[src/rtl/bcd_pkg.sv]
// Shared constants for BCD 7-segment display users.
package bcd_pkg;

  // Segment patterns are active-low and packed as {g,f,e,d,c,b,a}.
  localparam logic [6:0] SEG_BLANK = 7'b1111111;
  localparam logic [6:0] SEG_DASH  = 7'b0111111;

  localparam logic [6:0] SEG_TABLE [0:9] = '{
    7'b1000000,  // 0
    7'b1111001,  // 1
    7'b0100100,  // 2
    7'b0110000,  // 3
    7'b0011001,  // 4
    7'b0010010,  // 5
    7'b0000010,  // 6
    7'b1111000,  // 7
    7'b0000000,  // 8
    7'b0010000   // 9
  };

  // Scan FSM state encoding.
  localparam logic [1:0] ST_IDLE = 2'd0;
  localparam logic [1:0] ST_SHOW = 2'd1;
  localparam logic [1:0] ST_GAP  = 2'd2;

endpackage

[src/rtl/bcd_to_seg7.sv]
// Combinational BCD nibble to active-low 7-segment decoder.
// Non-BCD codes (10..15) render as a dash; blank overrides everything.
module bcd_to_seg7
  import bcd_pkg::*;
(
  input  logic [3:0] bcd,
  input  logic       blank,
  output logic [6:0] seg
);

  // Blank wins, then dash for invalid codes, then table lookup.
  always_comb begin
    seg = SEG_BLANK;
    if (blank)            seg = SEG_BLANK;
    else if (bcd > 4'd9)  seg = SEG_DASH;
    else                  seg = SEG_TABLE[bcd];
  end

endmodule

[src/rtl/bcd_scan_display.sv]
// Time-multiplexed common-anode display driver. Digits are snapshotted at
// the start of every frame; each digit is lit for DWELL cycles and followed
// by GAP dark cycles. Outputs are registered one stage after the FSM.
module bcd_scan_display
  import bcd_pkg::*;
#(
  parameter int NUM_DIGITS = 4,
  parameter int DWELL      = 1000,
  parameter int GAP        = 8
) (
  input  logic                    clock,
  input  logic                    reset,
  input  logic                    enable,
  input  logic                    blank_lz,
  input  logic [4*NUM_DIGITS-1:0] bcd_in,
  input  logic [NUM_DIGITS-1:0]   dp_in,
  output logic [6:0]              seg,
  output logic                    dp,
  output logic [NUM_DIGITS-1:0]   digit_en,
  output logic                    frame_tick
);

  localparam int MAXV = (DWELL > GAP) ? DWELL : GAP;
  localparam int TW   = (MAXV > 1) ? $clog2(MAXV) : 1;
  localparam int IW   = (NUM_DIGITS > 1) ? $clog2(NUM_DIGITS) : 1;

  localparam logic [TW-1:0] DW_LAST  = TW'(DWELL - 1);
  localparam logic [TW-1:0] GP_LAST  = TW'(GAP - 1);
  localparam logic [IW-1:0] IDX_LAST = IW'(NUM_DIGITS - 1);
  localparam logic [NUM_DIGITS-1:0] EN_OFF = '1;
  localparam logic [NUM_DIGITS-1:0] ONE    = {{(NUM_DIGITS-1){1'b0}}, 1'b1};

  logic [1:0]              state;
  logic [IW-1:0]           idx;
  logic [TW-1:0]           timer;
  logic [4*NUM_DIGITS-1:0] snap_bcd;
  logic [NUM_DIGITS-1:0]   snap_dp;

  logic [NUM_DIGITS-1:0]   blank_mask;
  logic                    zero_run;
  logic [3:0]              cur_nib;
  logic [6:0]              cur_seg;

  // Leading-zero mask: walk down from the top digit while all seen are zero.
  // Digit 0 is never blanked; a dash nibble is non-zero and stops the run.
  always_comb begin
    blank_mask = '0;
    zero_run   = 1'b1;
    for (int k = NUM_DIGITS - 1; k >= 0; k--) begin
      zero_run      = zero_run && (snap_bcd[k*4 +: 4] == 4'd0);
      blank_mask[k] = blank_lz && (k != 0) && zero_run;
    end
  end

  assign cur_nib = snap_bcd[idx*4 +: 4];

  bcd_to_seg7 u_dec (
    .bcd   (cur_nib),
    .blank (blank_mask[idx]),
    .seg   (cur_seg)
  );

  // Scan FSM: snapshot on frame start, dwell/gap timing, digit advance.
  always_ff @(posedge clock or posedge reset) begin
    if (reset) begin
      state      <= ST_IDLE;
      idx        <= '0;
      timer      <= '0;
      snap_bcd   <= '0;
      snap_dp    <= '0;
      frame_tick <= 1'b0;
    end else begin
      frame_tick <= 1'b0;
      if (!enable) begin
        state <= ST_IDLE;
        idx   <= '0;
        timer <= '0;
      end else begin
        case (state)
          ST_IDLE: begin
            state      <= ST_SHOW;
            idx        <= '0;
            timer      <= '0;
            snap_bcd   <= bcd_in;
            snap_dp    <= dp_in;
            frame_tick <= 1'b1;
          end
          ST_SHOW: begin
            if (timer == DW_LAST) begin
              state <= ST_GAP;
              timer <= '0;
            end else begin
              timer <= timer + 1'b1;
            end
          end
          ST_GAP: begin
            if (timer == GP_LAST) begin
              state <= ST_SHOW;
              timer <= '0;
              if (idx == IDX_LAST) begin
                idx        <= '0;
                snap_bcd   <= bcd_in;
                snap_dp    <= dp_in;
                frame_tick <= 1'b1;
              end else begin
                idx <= idx + 1'b1;
              end
            end else begin
              timer <= timer + 1'b1;
            end
          end
          default: begin
            state <= ST_IDLE;
            idx   <= '0;
            timer <= '0;
          end
        endcase
      end
    end
  end

  // Output stage: lit only while SHOW; enable gating darkens the very next cycle.
  always_ff @(posedge clock or posedge reset) begin
    if (reset) begin
      seg      <= SEG_BLANK;
      dp       <= 1'b1;
      digit_en <= EN_OFF;
    end else if (enable && state == ST_SHOW) begin
      seg      <= cur_seg;
      dp       <= ~snap_dp[idx];
      digit_en <= ~(ONE << idx);
    end else begin
      seg      <= SEG_BLANK;
      dp       <= 1'b1;
      digit_en <= EN_OFF;
    end
  end

endmodule

[config.mk]
export PLATFORM = ihp-sg13g2
export DESIGN_NAME = bcd_scan_display
export DESIGN_NICKNAME = d
export VERILOG_FILES = /design/src/rtl/bcd_pkg.sv /design/src/rtl/bcd_to_seg7.sv /design/src/rtl/bcd_scan_display.sv
export SDC_FILE = /design/constraint.sdc
export NUM_CORES = 1
export LEC_CHECK = 0
export BUFFER_PORTS_ARGS = -buffer_cell sg13g2_buf_2
export CELL_PAD_IN_SITES_DETAIL_PLACEMENT = 1
export CELL_PAD_IN_SITES_GLOBAL_PLACEMENT = 1
export CORE_AREA = 18 18 115 141
export CTS_CLUSTER_SIZE = 4
export DETAILED_ROUTE_END_ITERATION = 8
export DIE_AREA = 0 0 133 159
export GPL_ROUTABILITY_DRIVEN = 0
export PLACE_DENSITY = 0.65
export RECOVER_POWER = 50
export SETUP_SLACK_MARGIN = 0.15
export SLEW_MARGIN = 30
export SYNTH_ARGS = -nofsm -noshare
export SYNTH_HDL_FRONTEND = slang
export SYNTH_SLANG_ARGS = --single-unit
[constraint.sdc]
create_clock -name clock -period 2.7 [get_ports clock]
set_input_delay 0.135 -clock clock [delete_from_list [all_inputs] [get_ports clock]]
set_output_delay 0.135 -clock clock [all_outputs]
set_load 0.01 [all_outputs]
# ---- After elaboration in Yosys (flattened, before gate mapping)
# Memory sizes are Yosys's and may differ from the RTL's.
# Cells that the tools add are included.
dict set report totals {
  mem_bits_ro 112
  ff_bits 47
  memories 1
  wordCells 77
  out_inout_bits 13
}
dict set report classes {
  mux 33
  shift 2
  reduce_logical 14
  n_addsub 2
  n_bitwise 3
  order_cmp 3
  n_eq_ne 10
}
# memory depth word_bits read_ports rd_ports_with_merged_regs write_ports line_no
set mem_list {}
lappend mem_list {{(name not given)} 16 7 1 0 0 bcd_to_seg7.sv:16} ;# else seg = SEG_TABLE[bcd];
# operator count
set ops {}
lappend ops {{7-bit 2-to-1 mux} 5}
lappend ops {{16-bit 2-to-1 mux} 2}
lappend ops {{16-bit one-hot mux with 2 select lines} 1}
lappend ops {{10-bit 2-to-1 mux} 3}
lappend ops {{10-bit one-hot mux with 2 select lines} 1}
lappend ops {{16-bit by 5-bit variable part select with 4-bit output} 1}
lappend ops {{4-bit logical NOT} 3}
lappend ops {{2-bit 2-to-1 mux} 6}
lappend ops {{4-bit 2-to-1 mux} 3}
lappend ops {{10-bit by 1-bit adder with 10-bit output, second input constant} 1}
lappend ops {{10-bit == test, second input constant} 1}
lappend ops {{10-bit by 3-bit == test with 1-bit output, second input constant} 1}
lappend ops {{4-bit one-hot mux with 2 select lines} 1}
lappend ops {{1-bit logical AND} 6}
lappend ops {{1-bit 2-to-1 mux} 6}
lappend ops {{2-bit != test, second input constant} 3}
lappend ops {{3-bit != test, second input constant} 2}
lappend ops {{2-bit one-hot mux with 3 select lines} 1}
lappend ops {{5-bit >= comparator, second input constant} 1}
lappend ops {{4-bit inverter with 5-bit output} 1}
lappend ops {{1-bit binary-select mux with 2-bit select} 2}
lappend ops {{2-bit == test, second input constant} 2}
lappend ops {{4-bit > comparator, second input constant} 1}
lappend ops {{4-bit inverter} 1}
lappend ops {{11 further kinds} 12}

# ---- Longest topological paths before layout
# Gate-level depths: netlist (run 1).
dict set report depth {
  ltp_word 8
  depth_mapped 7
}

# ---- Cells and area by module
# From an unflattened synthesis (run 1), not the netlist that was laid out.
dict set report unflattened {
  hier_cells 332
  hier_area_um2 5421.4
}
# module cells_per_inst area_per_inst_um2 n_inst seq_area_each_um2
set by_module_without_submodules {}
lappend by_module_without_submodules {bcd_scan_display 297 5011.3 1 2302.5}
lappend by_module_without_submodules {bcd_to_seg7 35 410.1 1 0.0}

# ---- Worst setup path before layout (run 1)
# No wires, ideal clock.
dict set report synth_path {
  kind {flip-flop to flip-flop}
  from {register timer[6]}
  to {register snap_bcd[13]}
  arrival_time_ps 1051
  required_ps 2582
  slack_ps 1531
  path_stages_with_launch 7
  period_less_slack_ps 1169
  path_cell_list {dfrbpq_1 > or4_1 > or4_1 > o21ai_1 > nand2_2 > buf_8 > mux2_1}
}
dict set report synth_via {
  elab_chain_cells 3
}
# item line_no
set synth_lines {}
lappend synth_lines {{from (decl)} bcd_scan_display.sv:35} ;# logic [TW-1:0] timer;
lappend synth_lines {{from (signal assigned)} bcd_scan_display.sv:93} ;# timer <= timer + 1'b1;
lappend synth_lines {{from (signal assigned)} bcd_scan_display.sv:109} ;# timer <= timer + 1'b1;
lappend synth_lines {{10-bit by 3-bit == test with 1-bit output} bcd_scan_display.sv:97} ;# if (timer == GP_LAST) begin
lappend synth_lines {{2-bit != test (no line)} --}
lappend synth_lines {{4-bit AND reduction (no line)} --}
lappend synth_lines {{to (signal assigned)} bcd_scan_display.sv:84} ;# snap_bcd <= bcd_in;
lappend synth_lines {{to (signal assigned)} bcd_scan_display.sv:102} ;# snap_bcd <= bcd_in;
lappend synth_lines {{to (decl)} bcd_scan_display.sv:36} ;# logic [4*NUM_DIGITS-1:0] snap_bcd;
# Every way passes these cells.
# A chain may end at the register's enable or synchronous reset.

# ---- Worst setup path in the final report (run 1)
dict set report layout_path {
  from {register timer[0]}
  to {register snap_bcd[8]}
}
# Same word-level chain as after synthesis.

==> metrics.txt, run 1 <==
ratio of final minimum period to clock period about 63%; pwr/cell area approximately 480 nW/um^2; Hold WC Path Type in2reg; Post-Syn Nets 217; sequential cell area fraction in the yosys report 58.2%; Worst VDD drop between 3 and 4 mV; hold slack final 93.2 ps; most common cell after layout, fill and taps aside dfrbpq_1; overall power 2090 uW; RSZ-0062 raised after global routing false; Setup Skew ~7.5 ps; switching share of power 22.0%; number of DRC markers in iteration 0 47; largest net degree at the start of global routing 9; Clk network pwr share between 10% and 20%; highest routed layer Metal4; Sequential Area 2300 sq um; synthesis-stage register bit count 47; Psw 461 uW; Detailed Routing Iterations Pass 1 4; Syn Inst Count 193; Slew HR 90.0%; ant diodes 0; max-fanout violation count 0; achievable frequency just under 600 MHz; max cap viols 0; yosys warns 1; placed cells about 230; Clock Latency Late Sink ~230 ps; post-synth top area share 58.2%; CTS max path bufs 2; Vias approximately 1500; final non-filler cell total 243; Routed WL per cell 25.2 um; first-pass GRT wire length 10500 um; Hold Buf Count CTS 0; die area 21100 sq um; Num CTS Buffers 9; CTS resizes 0; initial antenna violation count 0; initial cell density of the core 33.9%; Chip Width 133 um; total wire length 6130 um; final slew viol count 0; Metal4 wire length 29 um; Distinct cells, synth 27; Tmin final 1700 ps; DR vias/cell 6.03; top fanout value on the critical path 8; Reg clk slew, reported paths 40 ps; outcome finished, final reports clean; core area 11700 sq um; layout cell share with drive strength beyond 1 14.0%; final hold vios 0; clk sink count 47; Rows 32; leakage power 0.449 uW; kind of critical path reg2reg; Layout area overhead 10.9%; vias in the first global route 1691; most frequent cells in the layout 47 x dfrbpq_1, 24 x buf_1, 23 x buf_2; CTS tree built; Die Y around 160 um; htree depth 3; element type at the critical path start flip-flop; # fillers a little over 800; Pint between 1500 and 2000 uW; Mapped Area 3960 sq um; Setup Fix Bufs, Post-CTS 0; multi-input combinational cell area 1480 sq um; IO Port Bufs 36; synth top area cells dfrbpq_1 58%, mux2_1 8.7%, mux4_1 4.8%, nor2_1 3.9%, nand2_1 2.4%; Worst EP arrival 1820 ps; # DRC 0; HPWL after detailed placement 4910 um; GRT Resource Usage Total 4.50%; final setup violation count 0; grt total ovfl 0; clock tree root buffer cell buf_4; WL Metal2 3330 um; TNS Setup 0 ps; Worst-Margin Slew 251 ps; post-synthesis average cell area 20.5 sq um; crit path capture type flip-flop; Flop pwr share 63.8%; area leader, netlist dfrbpq_1; num ports 37; Comb power frac 23.4%; # nets final ~270; Metal3 WL post-DR 2780 um; # Taps 0; CP required 2820 ps; Post-DRT Antenna Nets 0
cell type report:
| cell class | instances | share of cell area, % |
|---|---|---|
| Sequential cell | 47 | 52.5 |
| Multi-Input combinational cell | 123 | 33.7 |
| Timing Repair Buffer | 47 | 8.72 |
| Clock buffer | 9 | 2.98 |
| Inverter | 16 | 1.98 |
| Clock inverter | 1 | 0.124 |
worst max-delay path, cell delays in order (launching register included):
cell      delay [ps]
dfrbpq_1         230
nand3_1          170
or4_1            290
o21ai_1          140
nand2_2          170
buf_1            200
buf_1            210
mux2_1           170
stage by stage:
step           setup slack (ps)  area (sq um)  util, %
6_report                    996          4390     37.6
5_1_grt                     832          4390     37.6
4_1_cts                     978          4420     37.8
3_5_place_dp                996          4280     36.7
3_3_place_gp               1070          4280     36.7
2_1_floorplan              1530          3960        -
kinds of logic after synthesis:
logic type | count (synthesis) | synth area share (%)
simple gates | 70 | 15.5
flops | 47 | 58.2
mux | 25 | 14.0
buf+inv | 23 | 4.40
compound gates | 19 | 4.63
xor+xnor | 9 | 3.30
layer usage:
layer   vias to the layer above  track usage, %
Metal1                      798               -
Metal2                      660            11.4
Metal3                        7            7.12
Metal4                        0               0
Metal5                        -               0
cells in the mapped netlist:
| cell type | n |
|---|---|
| nand2b_1 | 2 |
| inv_1 | 16 |
| nand3_1 | 5 |
| a21o_1 | 3 |
| buf_2 | 2 |
| o21ai_1 | 7 |
| nand2_1 | 13 |
| or3_1 | 2 |
| xnor2_1 | 4 |
| and3_1 | 1 |
| and4_1 | 1 |
| nor3_1 | 4 |
| or4_1 | 2 |
| nand2_2 | 1 |
| mux2_1 | 19 |
| nor2_1 | 21 |
| a21oi_1 | 9 |
| mux4_1 | 5 |
| buf_8 | 2 |
| mux2_2 | 1 |
| and2_1 | 5 |
| nor2b_1 | 5 |
| or2_1 | 3 |
| dfrbpq_1 | 47 |
| nor4_1 | 5 |
| buf_1 | 3 |
| xor2_1 | 5 |
state kept, by name, indices dropped and copies added, names as in the netlist:
signal      count
snap_bcd       16
timer          10
seg             7
digit_en        4
snap_dp         4
idx             2
state           2
dp              1
frame_tick      1
power by group through the flow:
stage	Clock (uW)	Sequential, uW	Combinational (uW)
2_1_floorplan	0	1310	421
4_1_cts	278	1340	508
5_1_grt	304	1360	558
3_3_place_gp	0	1350	502
3_5_place_dp	0	1360	506
6_report	267	1340	490
worst paths after layout:
path / from / endpoint / slack, ps / cells after the start
max: timer[0] / snap_bcd[8] / 1000 / 7
min: bcd_in[10] / snap_bcd[10] / 90 / 2
max reg2reg: timer[0] / snap_bcd[8] / 1000 / 7
min reg2reg: idx[1] / digit_en[3] / 320 / 2
max in group asynchronous: reset / seg[5] / 1750 / 5
min in group asynchronous: reset / timer[3] / 220 / 2
No activity file was read; power rests on OpenSTA's default activity.
==> inputs of run 2 (changes only) <==
--- a/config.mk
+++ b/config.mk
@@ -13,7 +13,7 @@
 export DETAILED_ROUTE_END_ITERATION = 8
 export DIE_AREA = 0 0 133 159
 export GPL_ROUTABILITY_DRIVEN = 0
-export PLACE_DENSITY = 0.65
+export PLACE_DENSITY = 0.67
 export RECOVER_POWER = 50
 export SETUP_SLACK_MARGIN = 0.15
 export SLEW_MARGIN = 30
==> constraint.sdc (replaced) <==
create_clock -name clock -period 1.4 [get_ports clock]
set_input_delay 0.07 -clock clock [delete_from_list [all_inputs] [get_ports clock]]
set_output_delay 0.07 -clock clock [all_outputs]
set_load 0.01 [all_outputs]
==> metrics.txt, run 2 (same netlist as run 1, synthesis figures left out) <==
clock tree root buffer cell buf_4; largest registers snap_bcd: 16 flops, timer: 10 flops, seg: 7 flops; GRT Resource Usage Total 4.41%; overall power ~4100 uW; Setup Skew 5.37 ps; Rows 32; Worst EP arrival 1350 ps; crit-path cells or4_1, or4_1, o21ai_1, nand2_2, buf_8, mux2_2; first-pass GRT wire length 10100 um; clk sink count 47; initial cell density of the core 33.9%; Routed WL per cell 24.7 um; pwr/cell area between 800 and 900 nW/um^2; final setup violation count 0; # Taps 0; CTS max path bufs 2; layout cell share with drive strength beyond 1 19.7%; final non-filler cell total 259; final hold vios 0; Crit-path slowest cell or4_1; Chip Width 133 um; Layout area overhead 15.9%; achievable frequency 810 MHz; HPWL after detailed placement 5050 um; ratio of final minimum period to clock period between 80% and 90%; DR vias/cell 5.63; htree depth 3; core area approximately 12000 sq um; Clock Latency Late Sink around 230 ps; top fanout value on the critical path 6; CP required 1510 ps; outcome finished, final reports clean; Vias 1457; Worst-Margin Slew between 200 and 250 ps; # DRC 0; Buf/Inv on CP 1; kind of critical path reg2reg; Biggest register snap_bcd; most frequent cells in the layout 40 x dfrbpq_1, 32 x buf_1, 28 x buf_2; CP top delay family simple AND/OR/NAND/NOR gates; element type at the critical path start flip-flop; TNS Setup 0 ps; crit path capture type flip-flop; max-fanout violation count 0; most used cell, CP or4_1; IO Port Bufs 36; Post-DRT Antenna Nets 0; Hold WC Path Type in2reg; leakage power 0.441 uW; delay of the slowest critical-path stage around 210 ps; Reg clk slew, reported paths 40 ps; RSZ-0062 raised after global routing true; Tmin final around 1200 ps; most common cell after layout, fill and taps aside dfrbpq_1; number of DRC markers in iteration 0 128; Die Y roughly 160 um; max reg flops 16; largest net degree at the start of global routing 9; vias in the first global route 1637; num ports 37; # nets final 284; initial antenna violation count 0; total wire length between 6000 and 7000 um; max cap viols 0; grt total ovfl 0; # fillers 809; Worst VDD drop 9.48 mV; Detailed Routing Iterations Pass 1 3; die area 21100 sq um; ant diodes 0; CTS tree built; placed cells roughly 240; Num CTS Buffers 9; Slew HR 91.0%; final slew viol count 0
-- run 2: cell types whose count changed in the layout (fill, tap and decap cells not counted), sizes merged --
cell,previous run,this run
buf,56,72
-- run 2: area by class of cell --
class | count | area [sq um] | area share, %
Clock inverter | 1 | 5.44 | 0.119
Inverter | 16 | 87.1 | 1.90
Multi-Input combinational cell | 123 | 1490 | 32.5
Clock buffer | 9 | 131 | 2.85
Sequential cell | 47 | 2320 | 50.5
Timing Repair Buffer | 63 | 557 | 12.1
-- run 2: routing by layer --
| layer | track usage, % | vias up | share of wire (%) | wire, um |
|---|---|---|---|---|
| Metal1 | - | 827 | - | - |
| Metal2 | 11.9 | 622 | 58 | 3740 |
| Metal3 | 6.38 | 8 | 41 | 2620 |
| Metal4 | 0 | 0 | 0.53 | 34 |
| Metal5 | 0 | - | 0 | 0 |
-- run 2: worst register-to-register path, stage by stage (launching register included) --
cell and delay, ps:
dfrbpq_2 190, or4_1 210, or4_1 180, o21ai_1 120, nand2_2 160, buf_8 130
mux2_2 140
-- run 2: power by group --
part           switching [uW]  internal [uW]
sequential                176           2400
clock                     270            238
combinational             453            581
-- run 2: repair_timing --
| action | CTS | global route |
|---|---|---|
| pin swaps | 1 | 1 |
| hold buffers | 0 | 0 |
| setup buffers | 3 | 4 |
| resized for setup | 8 | 7 |
| endpoints found under the setup margin | 19 | 30 |
-- run 2: worst paths after layout --
path / startpoint / depth (start not counted) / endpoint / slack (ps)
setup / recovery: timer[6] / 6 / snap_bcd[15] / 170
hold / removal: bcd_in[10] / 2 / snap_bcd[10] / 20
setup reg to reg: timer[6] / 6 / snap_bcd[15] / 170
hold reg to reg: snap_dp[3] / 1 / snap_dp[3] / 330
max in group asynchronous: reset / 4 / seg[3] / 740
min in group asynchronous: reset / 2 / timer[8] / 130
-- run 2: metrics by stage --
step / setup WS [ps] / hold slack [ps] / util, % / area, sq um
finish: 165 / 24.8 / 39.3 / 4580
global route: 70.1 / 4.39 / 39.3 / 4580
CTS: 142 / 12.9 / 39.0 / 4550
detailed placement: 112 / 263 / 37.3 / 4350
global placement: 133 / 263 / 37.3 / 4350
floorplan: 231 / 201 / - / 3960
